<file path="src/rtl/freq_meter.sv">
// freq_meter: counts rising edges of an asynchronous square wave over a fixed
// gate of GATE_CYCLES clk_in cycles. With GATE_CYCLES equal to the clk_in
// frequency the result reads directly in Hz.
//
// Handshake: meas_valid is a 1-cycle pulse with no ready; meas_count and
// overflow change only in the cycle meas_valid is high and hold until the next
// pulse. There is no backpressure, so a consumer must sample on the pulse.
//
// dbg_state exposes the FSM state (0=IDLE, 1=GATE, 2=DONE) for checkers.
module freq_meter #(
    parameter int CLK_FREQ_HZ = 100_000_000,
    parameter int GATE_CYCLES = CLK_FREQ_HZ,
    parameter int CNT_W       = 27,
    parameter int SYNC_STAGES = 2
) (
    input  logic             clk_in,
    input  logic             reset,
    input  logic             sig_in,
    input  logic             enable,
    output logic [CNT_W-1:0] meas_count,
    output logic             meas_valid,
    output logic             overflow,
    output logic             busy,
    output logic [1:0]       dbg_state
);

    typedef enum logic [1:0] {
        IDLE = 2'd0,
        GATE = 2'd1,
        DONE = 2'd2
    } state_t;

    localparam int              GW        = $clog2(GATE_CYCLES);
    localparam logic [GW-1:0]   GATE_LAST = GW'(GATE_CYCLES - 1);
    localparam logic [CNT_W-1:0] CNT_MAX  = '1;

    state_t                 state;
    state_t                 next_state;
    logic [SYNC_STAGES-1:0] sync_ff;
    logic                   sync_d;
    logic                   edge_pulse;
    logic [GW-1:0]          gate_cnt;
    logic [CNT_W-1:0]       edge_cnt;
    logic                   sat_flag;

    assign dbg_state  = state;
    // One pulse per rising edge of the synchronized input.
    assign edge_pulse = sync_ff[SYNC_STAGES-1] & ~sync_d;

    // Synchronizer chain on sig_in followed by the edge-detect register.
    always_ff @(posedge clk_in or negedge reset) begin
        if (!reset) begin
            sync_ff <= '0;
            sync_d  <= 1'b0;
        end else begin
            sync_ff <= {sync_ff[SYNC_STAGES-2:0], sig_in};
            sync_d  <= sync_ff[SYNC_STAGES-1];
        end
    end

    // FSM state register.
    always_ff @(posedge clk_in or negedge reset) begin
        if (!reset) begin
            state <= IDLE;
        end else begin
            state <= next_state;
        end
    end

    // Next-state logic: dropping enable inside a gate aborts it.
    always_comb begin
        next_state = state;
        case (state)
            IDLE: begin
                if (enable) next_state = GATE;
            end
            GATE: begin
                if (!enable)                   next_state = IDLE;
                else if (gate_cnt == GATE_LAST) next_state = DONE;
            end
            DONE: begin
                next_state = enable ? GATE : IDLE;
            end
            default: next_state = IDLE;
        endcase
    end

    // Gate/edge counters and registered result outputs.
    always_ff @(posedge clk_in or negedge reset) begin
        if (!reset) begin
            gate_cnt   <= '0;
            edge_cnt   <= '0;
            sat_flag   <= 1'b0;
            meas_count <= '0;
            meas_valid <= 1'b0;
            overflow   <= 1'b0;
            busy       <= 1'b0;
        end else begin
            meas_valid <= 1'b0;
            busy       <= (next_state == GATE) || (next_state == DONE);
            case (state)
                GATE: begin
                    if (!enable) begin
                        gate_cnt <= '0;
                        edge_cnt <= '0;
                        sat_flag <= 1'b0;
                    end else begin
                        gate_cnt <= gate_cnt + GW'(1);
                        if (edge_pulse) begin
                            if (edge_cnt == CNT_MAX) sat_flag <= 1'b1;
                            else                     edge_cnt <= edge_cnt + CNT_W'(1);
                        end
                    end
                end
                DONE: begin
                    // Edges seen in this cycle are intentionally dropped.
                    meas_count <= edge_cnt;
                    overflow   <= sat_flag;
                    meas_valid <= 1'b1;
                    gate_cnt   <= '0;
                    edge_cnt   <= '0;
                    sat_flag   <= 1'b0;
                end
                default: begin
                    gate_cnt <= '0;
                    edge_cnt <= '0;
                    sat_flag <= 1'b0;
                end
            endcase
        end
    end

endmodule

</file>
<file path="config.mk">
export PLATFORM = asap7
export DESIGN_NAME = freq_meter
export DESIGN_NICKNAME = d
export VERILOG_FILES = /design/src/rtl/freq_meter.sv
export SDC_FILE = /design/constraint.sdc
export NUM_CORES = 1
export LEC_CHECK = 0
export ABC_CLOCK_PERIOD_IN_PS = 350
export BUFFER_PORTS_ARGS = -buffer_cell BUFx2_ASAP7_75t_R
export CAP_MARGIN = 25
export CORE_MARGIN = 0.75
export CORE_UTILIZATION = 40
export CORNER = TC
export DETAILED_ROUTE_END_ITERATION = 16
export GPL_TIMING_DRIVEN = 0
export HOLD_SLACK_MARGIN = 15.0
export PLACE_DENSITY = 0.71
export SETUP_SLACK_MARGIN = 20.0
export SYNTH_ARGS = -nofsm -noshare
export SYNTH_HDL_FRONTEND = slang
export SYNTH_SLANG_ARGS = --single-unit
</file>
<file path="constraint.sdc">
# times in ps, capacitances in fF
create_clock -name clk_in -period 350 [get_ports clk_in]
set_clock_uncertainty 20 [all_clocks]
set_input_delay 17.5 -clock clk_in [delete_from_list [all_inputs] [get_ports clk_in]]
set_output_delay 17.5 -clock clk_in [all_outputs]
set_load 0.5 [all_outputs]
</file>
# Word level (Yosys, flattened, before mapping)
# Index checks and enable logic that the tools add are counted.
word_totals:
  register_bits: 90
  latchBits: 0
  ram_bits: 0
  romBits: 0
  word_cells: 43
  n_memories: 0
op_classes:
  addsub: 2
  multipliers: 0
  div_mod_pow: 0
  n_lt_le_gt_ge: 0
  n_eq_ne: 9
  n_shift: 0
  mux: 16
  bitwise_logic: 2
  reduce_logical: 4
ops:
  columns: ["cell", "count"]
  rows:
  - ["$mux W27", 6]
  - ["$add A27 B1 Y27 const B", 2]
  - ["$eq A27 B27 Y1 const B", 2]
  - ["$ne A3 B3 Y1 const B", 3]
  - ["$mux W1", 6]
  - ["$mux W2", 3]
  - ["$pmux W2 S3", 1]
  - ["$eq A2 B1 Y1 const B", 2]
  - ["$eq A2 B2 Y1 const B", 2]
  - ["$reduce_and A2 Y1", 2]
  - ["$logic_not A2 Y1", 1]
  - ["$and A1 B1 Y1", 1]
  - ["$logic_or A1 B1 Y1", 1]
  - ["$not A1 Y1", 1]

# Longest topological paths before layout
# Gate-level depths: netlist (run 1).
logic_depth:
  word_depth: 6
  mapped_depth: 7
  mapped_depth_nobuf: 5

# Worst setup path after synthesis (run 1)
# OpenSTA, ideal clock, no wires.
synth_path:
  kind: "reg2reg"
  startpoint: "reg gate_cnt[0]"
  endpoint: "reg gate_cnt[22]"
  setup_ps: 24.2
  t_arrival_ps: 317.9
  required_ps: 305.8
  slack_ps: -12.1
  path_stages_with_launch: 8
  path_buffers: 2
  cell_sequence: "DFFASRHQNx1 > OR5x1 > OR5x1 > BUFx3 > OR3x1 > BUFx3 > OR3x1 > AOI21x1"
synth_between:
  elab_chain_len: 3
synth_rtl:
  columns: ["item", "line", "text"]
  rows:
  - ["start, declared", "42", "logic [GW-1:0] gate_cnt;"]
  - ["start signal, assigned", "108", "gate_cnt <= gate_cnt + GW'(1);"]
  - ["$add A27 B1 Y27", "108", null]
  - ["$mux W27", "103", "if (!enable) begin"]
  - ["$mux W27", "101", "case (state)"]
# No other way between the ends.
# A chain may end at the register's enable or synchronous reset.

# Worst setup path after layout (run 1)
layout_path:
  startpoint: "reg edge_cnt[10]"
  endpoint: "reg edge_cnt[19]"
layout_between:
  elab_chain_len: 5
  word_cells_on_any_way: 8
  classes_between: "add/sub (1); eq/ne (2); mux (4); reduce/logical (1)"
layout_rtl:
  columns: ["item", "line", "text"]
  rows:
  - ["start, declared", "43", "logic [CNT_W-1:0] edge_cnt;"]
  - ["start signal, assigned", "111", "else edge_cnt <= edge_cnt + CNT_W'(1);"]
  - ["$add A27 B1 Y27", "111", null]
  - ["$mux W27", "110", "if (edge_cnt == CNT_MAX) sat_flag <= 1'b1;"]
  - ["$mux W27", "109", "if (edge_pulse) begin"]
  - ["$mux W27", "103", null]
  - ["$mux W27", "101", null]
# Parallel ways exist; a longest one is shown, timed or not. The select of a mux whose other input is x is not followed.

==> flow_summary.toml, run 1 <==
[floorplanning]
die_area_um2 = 197
core_um2 = 155
start_util = 0.405
rows = 46
die_w_um = 14.0
io_pins = 36
die_height_um = 14.0

[timing]
rsz0062_at_grt = "yes"
max_slew_margin = 0.622
final.min_clock_period_ps = 338
setup_tns_ps = 0
max_slew.worst_pin.slew_ps = 121
holdWs_ps = 19.6
slew_viol_final = 0
setup_viol = 0
post-route-period-util = 0.965
fmax_mhz = 2960
finalHoldViolations = 0

[synth]
synth_area_per_cell_um2 = 0.157
synthTopCellsByArea = "DFFASRHQNx1 54%, OAI21x1 5.6%, OA21x2 5.0%, NAND2x1 5.0%, OR3x1 5.0%"
ys.flop_type = "DFFASRHQNx1"
async_reset_ff_frac = 1.00
yosysTopAreaCell = "DFFASRHQNx1"
yosys_warnings = 1
yosysTopAreaCellShare = 0.544
netlist_instances = 399
synth_cell_types = 30
yosys_register_bits = 90
syn_area_um2 = 62.7
ys_seq_area_frac = 0.544

[routing]
firstDrtPassIters = 3
drtIter0Drc = 86
drt_wl_total_um = 1200
drc = 0
vias_per_cell = 6.47
wire_per_inst_um = 1.72
ant_nets = 0
via_count = 4500

[worst_setup_path]
critPathKind = "flip-flop to flip-flop"
required_ps = 380
cp-start-kind = "flip-flop"
crit_fanout = 4
cp-end-kind = "flip-flop"
arrival_ps = 367

[cts]
cts-buffers-inserted = 9
clk_pin_slew_ps = 26
cts.sinks = 90
cts_tree = "built"
ctsLongestPathBuffers = 2
h-tree-depth = 3
clockRootBuffer = "BUFx4"
clock_latency_ps = 65

[power]
p_clk_frac = 0.427
pwr-share-comb = 0.116
p_leak_uw = 0.0621
vdd_drop_max_mv = 1.46
internal-power_uw = 294
switching_share = 0.301
seqPwrFrac = 0.457
power_density_nw_per_um2 = 5250
netSwitchingPower_uw = 127

[outcome]
outcome = "complete, no violations"

[flow_run]
maxCapViolations = 0

[global_routing]
grt_first_pass_wirelength_um = 1940
gr-total-overflow = 0
grt_start_max_net_pins = 40
grt_pass1_vias = 4140
grt_usage = 0.0778

[final_layout]
drive_gt1_frac = 0.351
area_growth_pct = 27.7
fillers = 778
antennaDiodeCount = 0
nets = 605
finish.instance_area_um2 = 80.1
utilization = 0.517

[worst_hold_path]
hold_class = "primary input to async pin"

[place]
dp_hpwl_um = 818
gp_congestion = 0.549
port_buffers = 35
placed_cell_area_um2 = 72.6
## layout by cell type (no fill, tap or decap), types with 13 or more instances in the layout
cell and n:
DFFASRHQNx1 90, TIEHIx1 90, BUFx2 66, BUFx3 46
INVx1 42, NAND2x1 36, OR3x1 35, OA21x2 31
OAI21x1 30, AND3x1 27, OA211x2 15, OR4x1 13
## kinds of logic after synthesis
family / synth area share
and+or+nand+nor: 0.220
AOI/OAI and AO/OA: 0.164
DFF: 0.544
buffers and inverters: 0.0565
xor gates and xnor gates: 0.0153
other: 0.000697
## metrics by stage
stage                     total power, uW  instances  worst slack [ps]
after global routing                  437        696              7.70
after global placement                239        615             -24.0
final                                 420        696              12.3
after floorplan                       224        488             -5.49
after detailed placement              242        617             -26.5
after CTS                             425        680              6.13
## cells in the mapped netlist, types with 8 or more instances
cell type and instances:
BUFx2 17, DFFASRHQNx1 90, INVx1 42, OA21x2 31
OAI21x1 30, OA211x2 15, OR3x1 36, AOI21x1 9
NAND2x1 36, OR4x1 13, AND2x2 8, AND3x1 27
OR2x2 9
## sequential cells by signal (all words and copies together) (netlist names)
| register | count |
|---|---|
| meas_count | 27 |
| sat_flag | 1 |
| gate_cnt | 27 |
| overflow | 1 |
| edge_cnt | 27 |
| busy | 1 |
| sync_d | 1 |
| meas_valid | 1 |
| sync_ff | 2 |
| dbg_state | 2 |
## final cells by class
cell class | instances | area [um^2] | area share
multi-input cells | 245 | 25.0 | 0.313
tie cells | 90 | 3.94 | 0.0491
inverters | 42 | 1.84 | 0.0229
clock buffers | 13 | 1.57 | 0.0197
flip-flops and latches | 90 | 34.1 | 0.426
repair buffers | 102 | 8.95 | 0.112
plain buffers | 21 | 1.88 | 0.0235
clock inverters | 1 | 0.0875 | 0.00109
well taps | 92 | 2.68 | 0.0335
## power groups by stage
stage,Clock [uW],Sequential (uW),Combinational (uW)
after floorplan,0,198,25.8
after CTS,184,192,48.4
final,180,192,48.7
after global placement,0,198,40.5
after global routing,193,192,52.0
after detailed placement,0,198,43.6
## path summary, 6_finish.rpt
kind	startpoint	end	slack, ps	cells after the start
max in group asynchronous	reset	gate_cnt[5]	197	7
worst max register to register	edge_cnt[10]	edge_cnt[19]	12	6
min in group clk_in	enable	dbg_state[0]	27	6
worst min-delay path	reset	meas_count[20]	20	6
worst min register to register	sync_ff[0]	sync_ff[1]	28	1
worst max-delay path	edge_cnt[10]	edge_cnt[19]	12	6
## timing repair
item	4_1_cts	5_1_grt
hold buffers	16	0
setup endpoints to repair	55	38
setup buffers	32	16
resized for setup	5	5
cloned	1	0
hold endpoints to repair	112	0
pin swaps	15	15
## routing by layer
metal  routed length (um)  vias to the layer above  GRT usage
M1                      -                     1676          -
M2                    426                     2559      0.167
M3                    635                      233      0.165
M4                    111                       32     0.0200
M5                     26                        0     0.0265
M6                      0                        0          0
M7                      0                        -          0
## worst max-delay path, cell delays in order (launching register included)
cell and delay, ps:
DFFASRHQNx1 65, OR4x1 52, OR5x1 53, OR4x2 56
BUFx3 25, XOR2x2 32, AND2x2 19
Note: power is estimated with default switching activity, not from simulation.
==> run 2: changes to the inputs <==
- CORE_UTILIZATION: 40 -> 54
- PLACE_DENSITY: 0.71 -> 0.87
==> flow_summary.toml, run 2 (synthesis results as in run 1) <==
[outcome]
outcome = "complete, no violations"

[worst_setup_path]
crit_fanout = 7
cp_top_family = "simple AND/OR/NAND/NOR gates"
rrSetupSlack_ps = 1
timing.rr.start = "edge_cnt[9]"
cp_num_buf_inv = 1
reg2reg_to = "edge_cnt[26]"
cp-end-kind = "flip-flop"
crit_chain = "OR4x1 > OR5x1 > OR4x2 > BUFx6f > OR3x1 > AOI21x1"
r2r_cells = 6
required_ps = 375
cp-startpoint = "edge_cnt[9]"
arrival_ps = 374
crit_end = "edge_cnt[26]"
crit_slowest_cell = "DFFASRHQNx1"
slowest_delay_ps = 66
worstSetupPathDepth = 6
cp-start-kind = "flip-flop"
critPathKind = "flip-flop to flip-flop"

[timing]
finalHoldViolations = 0
max_slew.worst_pin.slew_ps = 149
holdWs_ps = 13.8
rsz0062_at_grt = "yes"
setup_tns_ps = 0
slew_viol_final = 0
finalWorstSetupSlack_ps = 1.34
final.min_clock_period_ps = 349
setup_viol = 0
post-route-period-util = 0.996
max_slew_margin = 0.534
fmax_mhz = 2870

[cts]
clk_pin_slew_ps = 25
clock_latency_ps = 64
clockRootBuffer = "BUFx4"
cts-buffers-inserted = 9
cts_tree = "built"
h-tree-depth = 3
cts.sinks = 90
ctsLongestPathBuffers = 2

[floorplanning]
die_w_um = 12.3
die_height_um = 12.3
start_util = 0.554
die_area_um2 = 151
core_um2 = 113
rows = 39
io_pins = 36

[place]
port_buffers = 35
place_ws_ps = -25.8
gp_congestion = 0.528
dp_hpwl_um = 785
placed_cell_area_um2 = 72.2

[routing]
drt_wl_total_um = 1150
vias_per_cell = 6.62
firstDrtPassIters = 4
drtIter0Drc = 137
ant_nets = 0
drc = 0
wire_per_inst_um = 1.70
via_count = 4477

[global_routing]
grt_start_max_net_pins = 36
gr-total-overflow = 0
grt_usage = 0.0962
grt_first_pass_wirelength_um = 1890
grt_pass1_vias = 4116

[final_layout]
antennaDiodeCount = 0
largest_registers = "edge_cnt (27), gate_cnt (27), meas_count (27)"
final_cell_mix = "90 x DFFASRHQNx1, 90 x TIEHIx1, 67 x BUFx2"
fillers = 479
multi_input_area_um2 = 25.0
drive_gt1_frac = 0.344
regArea_um2 = 34.1
nets = 597
finish.instance_area_um2 = 79.0
utilization = 0.698
area_growth_pct = 26.0

[power]
power_density_nw_per_um2 = 5500
vdd_drop_max_mv = 3.48
p_leak_uw = 0.0599

[worst_hold_path]
hold_class = "primary input to async pin"

[flow_run]
maxCapViolations = 0
## run 2: where the power goes
group | switching [uW] | leakage, uW | internal (uW)
sequential | 2.32 | 0.0135 | 190
combinational | 28.3 | 0.0440 | 20.0
clock | 94.1 | 0.00244 | 99.8
## run 2: worst min-delay path by stage
| stage | endpoint | slack (ps) | depth (start not counted) |
|---|---|---|---|
| CTS | meas_count[21] | 16 | 5 |
| floorplan | busy | -24 | 0 |
| detailed placement | sync_ff[0] | 3 | 1 |
| finish | meas_count[19] | 14 | 5 |
| global route | busy | 16 | 5 |
| global placement | sync_ff[0] | 3 | 1 |
## run 2: layout make-up
class                   count  share of cell area
well taps                  78              0.0288
clock buffers              16              0.0244
inverters                  42              0.0233
flip-flops and latches     90               0.432
repair buffers             94               0.101
plain buffers              21              0.0242
tie cells                  90              0.0498
multi-input cells         245               0.317
## run 2: per-stage QoR
step,power (uW),instances
3_3_place_gp,239,601
4_1_cts,435,663
6_report,434,676
5_1_grt,448,676
2_1_floorplan,224,488
3_5_place_dp,242,603
## run 2: repair_timing
action,CTS,global route
setup endpoints to repair,53,23
gates resized for setup,1,4
hold endpoints to repair,111,0
setup buffers,28,13
pin swaps,10,14
hold buffers,15,0
gates cloned,1,0
## run 2: per-layer routing
metal | GRT usage | wire length, um | up-vias
M1 | - | - | 1662
M2 | 0.216 | 380 | 2468
M3 | 0.207 | 617 | 323
M4 | 0.0250 | 132 | 24
M5 | 0.0234 | 19 | 0
M6 | 0 | 0 | 0
M7 | 0 | 0 | -
## run 2: tightest hold or removal path: stages
cell and delay, ps:
BUFx2 13, BUFx2 16, BUFx2 16, BUFx3 15, BUFx2 62
==> run 3: changes to the inputs <==
- BUFFER_PORTS_ARGS: -buffer_cell BUFx2_ASAP7_75t_R -> unset
- CORE_UTILIZATION: 54 -> 57
- DONT_BUFFER_PORTS: unset -> 1
- GPL_TIMING_DRIVEN: 0 -> unset
- PLACE_DENSITY: 0.87 -> 0.88
==> flow_summary.toml, run 3 (synthesis results as in run 1) <==
[outcome]
outcome = "complete, no violations"

[cts]
cts-buffers-inserted = 9
cts.sinks = 90
clock_latency_ps = 67
ctsLongestPathBuffers = 2
h-tree-depth = 3
clockRootBuffer = "BUFx2"
cts_tree = "built"
clk_pin_slew_ps = 42

[timing]
max_slew.worst_pin.slew_ps = 177
final.min_clock_period_ps = 344
finalHoldViolations = 0
setup_tns_ps = 0
post-route-period-util = 0.983
max_slew_margin = 0.446
slew_viol_final = 0
fmax_mhz = 2910
setup_viol = 0
rsz0062_at_grt = "yes"

[final_layout]
nets = 567
fin_cells = 644
antennaDiodeCount = 0
largest_registers = "edge_cnt (27), gate_cnt (27), meas_count (27)"
final_cell_mix = "90 x DFFASRHQNx1, 90 x TIEHIx1, 56 x BUFx3"
area_growth_pct = 21.7
drive_gt1_frac = 0.317
fillers = 481

[flow_run]
maxCapViolations = 0

[routing]
via_count = 4316
wire_per_inst_um = 1.73
firstDrtPassIters = 4
ant_nets = 0
vias_per_cell = 6.70
drc = 0
drtIter0Drc = 132
drt_wl_total_um = 1120

[worst_setup_path]
required_ps = 378
critPathKind = "flip-flop to flip-flop"
cp-start-kind = "flip-flop"
arrival_ps = 372
r2r_cells = 6
cp-end-kind = "flip-flop"
crit_fanout = 7
timing.rr.start = "edge_cnt[2]"
reg2reg_to = "edge_cnt[23]"
rrSetupSlack_ps = 6

[power]
p_leak_uw = 0.0577
power_density_nw_per_um2 = 4970
power_uw = 380
vdd_drop_max_mv = 3.00

[global_routing]
gr-total-overflow = 0
grt_start_max_net_pins = 91
grt_first_pass_wirelength_um = 1850
grt_pass1_vias = 3985
grt_usage = 0.0961

[floorplanning]
rows = 38
core_um2 = 107
io_pins = 36
die_w_um = 12.0
die_height_um = 12.0
start_util = 0.584
die_area_um2 = 144

[worst_hold_path]
min_from = "sync_ff[0]"
holdPathEnd = "sync_ff[1]"
hold_class = "flip-flop to flip-flop"
hold_depth = 1

[place]
dp_cells = 583
gp_congestion = 0.548
port_buffers = 0
dp_hpwl_um = 771
## run 3: worst max path at each step
| stage | startpoint | endpoint | slack [ps] |
|---|---|---|---|
| floorplan | edge_cnt[1] | edge_cnt[26] | -5 |
| global placement | edge_cnt[3] | edge_cnt[22] | 19 |
| detailed placement | edge_cnt[3] | edge_cnt[20] | 12 |
| CTS | edge_cnt[1] | edge_cnt[23] | 15 |
| global route | edge_cnt[2] | edge_cnt[20] | 4 |
| finish | edge_cnt[2] | edge_cnt[23] | 6 |
## run 3: where the power goes
group	total [uW]	internal, uW	switching (uW)	leakage, uW
logic	41.0	14.6	26.3	0.0428
registers	191	189	2.48	0.0135
clock network	147	48.2	99.2	0.00139
## run 3: worst max-delay path, cell delays in order (launching register included)
cell and delay, ps:
DFFASRHQNx1 74, OR5x1 57, OR3x2 41, OR4x2 62
BUFx3 30, OAI21x1 12, AND3x1 26
## run 3: what timing repair did
item / 4_1_cts / 5_1_grt
endpoints found under the setup margin: 17 / 26
pin swaps: 14 / 9
hold buffers: 20 / 1
setup buffers: 15 / 9
endpoints found under the hold margin: 139 / 18
## run 3: per-layer routing
| metal | wire (um) | GRT usage | vias to the layer above |
|---|---|---|---|
| M1 | - | - | 1602 |
| M2 | 374 | 0.216 | 2379 |
| M3 | 587 | 0.203 | 304 |
| M4 | 132 | 0.0291 | 31 |
| M5 | 20 | 0.0219 | 0 |
| M6 | 0 | 0 | 0 |
| M7 | 0 | 0 | - |
## run 3: stage by stage
| stage | worst slack, ps | util | hold slack, ps | cell area [um^2] |
|---|---|---|---|---|
| 6_report | 5.89 | 0.710 | 21.5 | 76.3 |
| 5_1_grt | 3.83 | 0.710 | 19.0 | 76.3 |
| 4_1_cts | 15.1 | 0.702 | 21.2 | 75.4 |
| 3_5_place_dp | 12.4 | 0.661 | -21.3 | 71.1 |
| 3_3_place_gp | 19.1 | 0.661 | -21.0 | 71.1 |
| 2_1_floorplan | -5.49 | - | -23.7 | 66.7 |
## run 3: layout make-up
cell class | instances | area, um^2 | area share
tie cells | 90 | 3.94 | 0.0516
flip-flops and latches | 90 | 34.1 | 0.447
repair buffers | 85 | 7.80 | 0.102
inverters | 42 | 1.85 | 0.0243
clock inverters | 4 | 0.306 | 0.00401
well taps | 76 | 2.22 | 0.0290
clock buffers | 12 | 1.01 | 0.0132
multi-input cells | 245 | 25.1 | 0.329
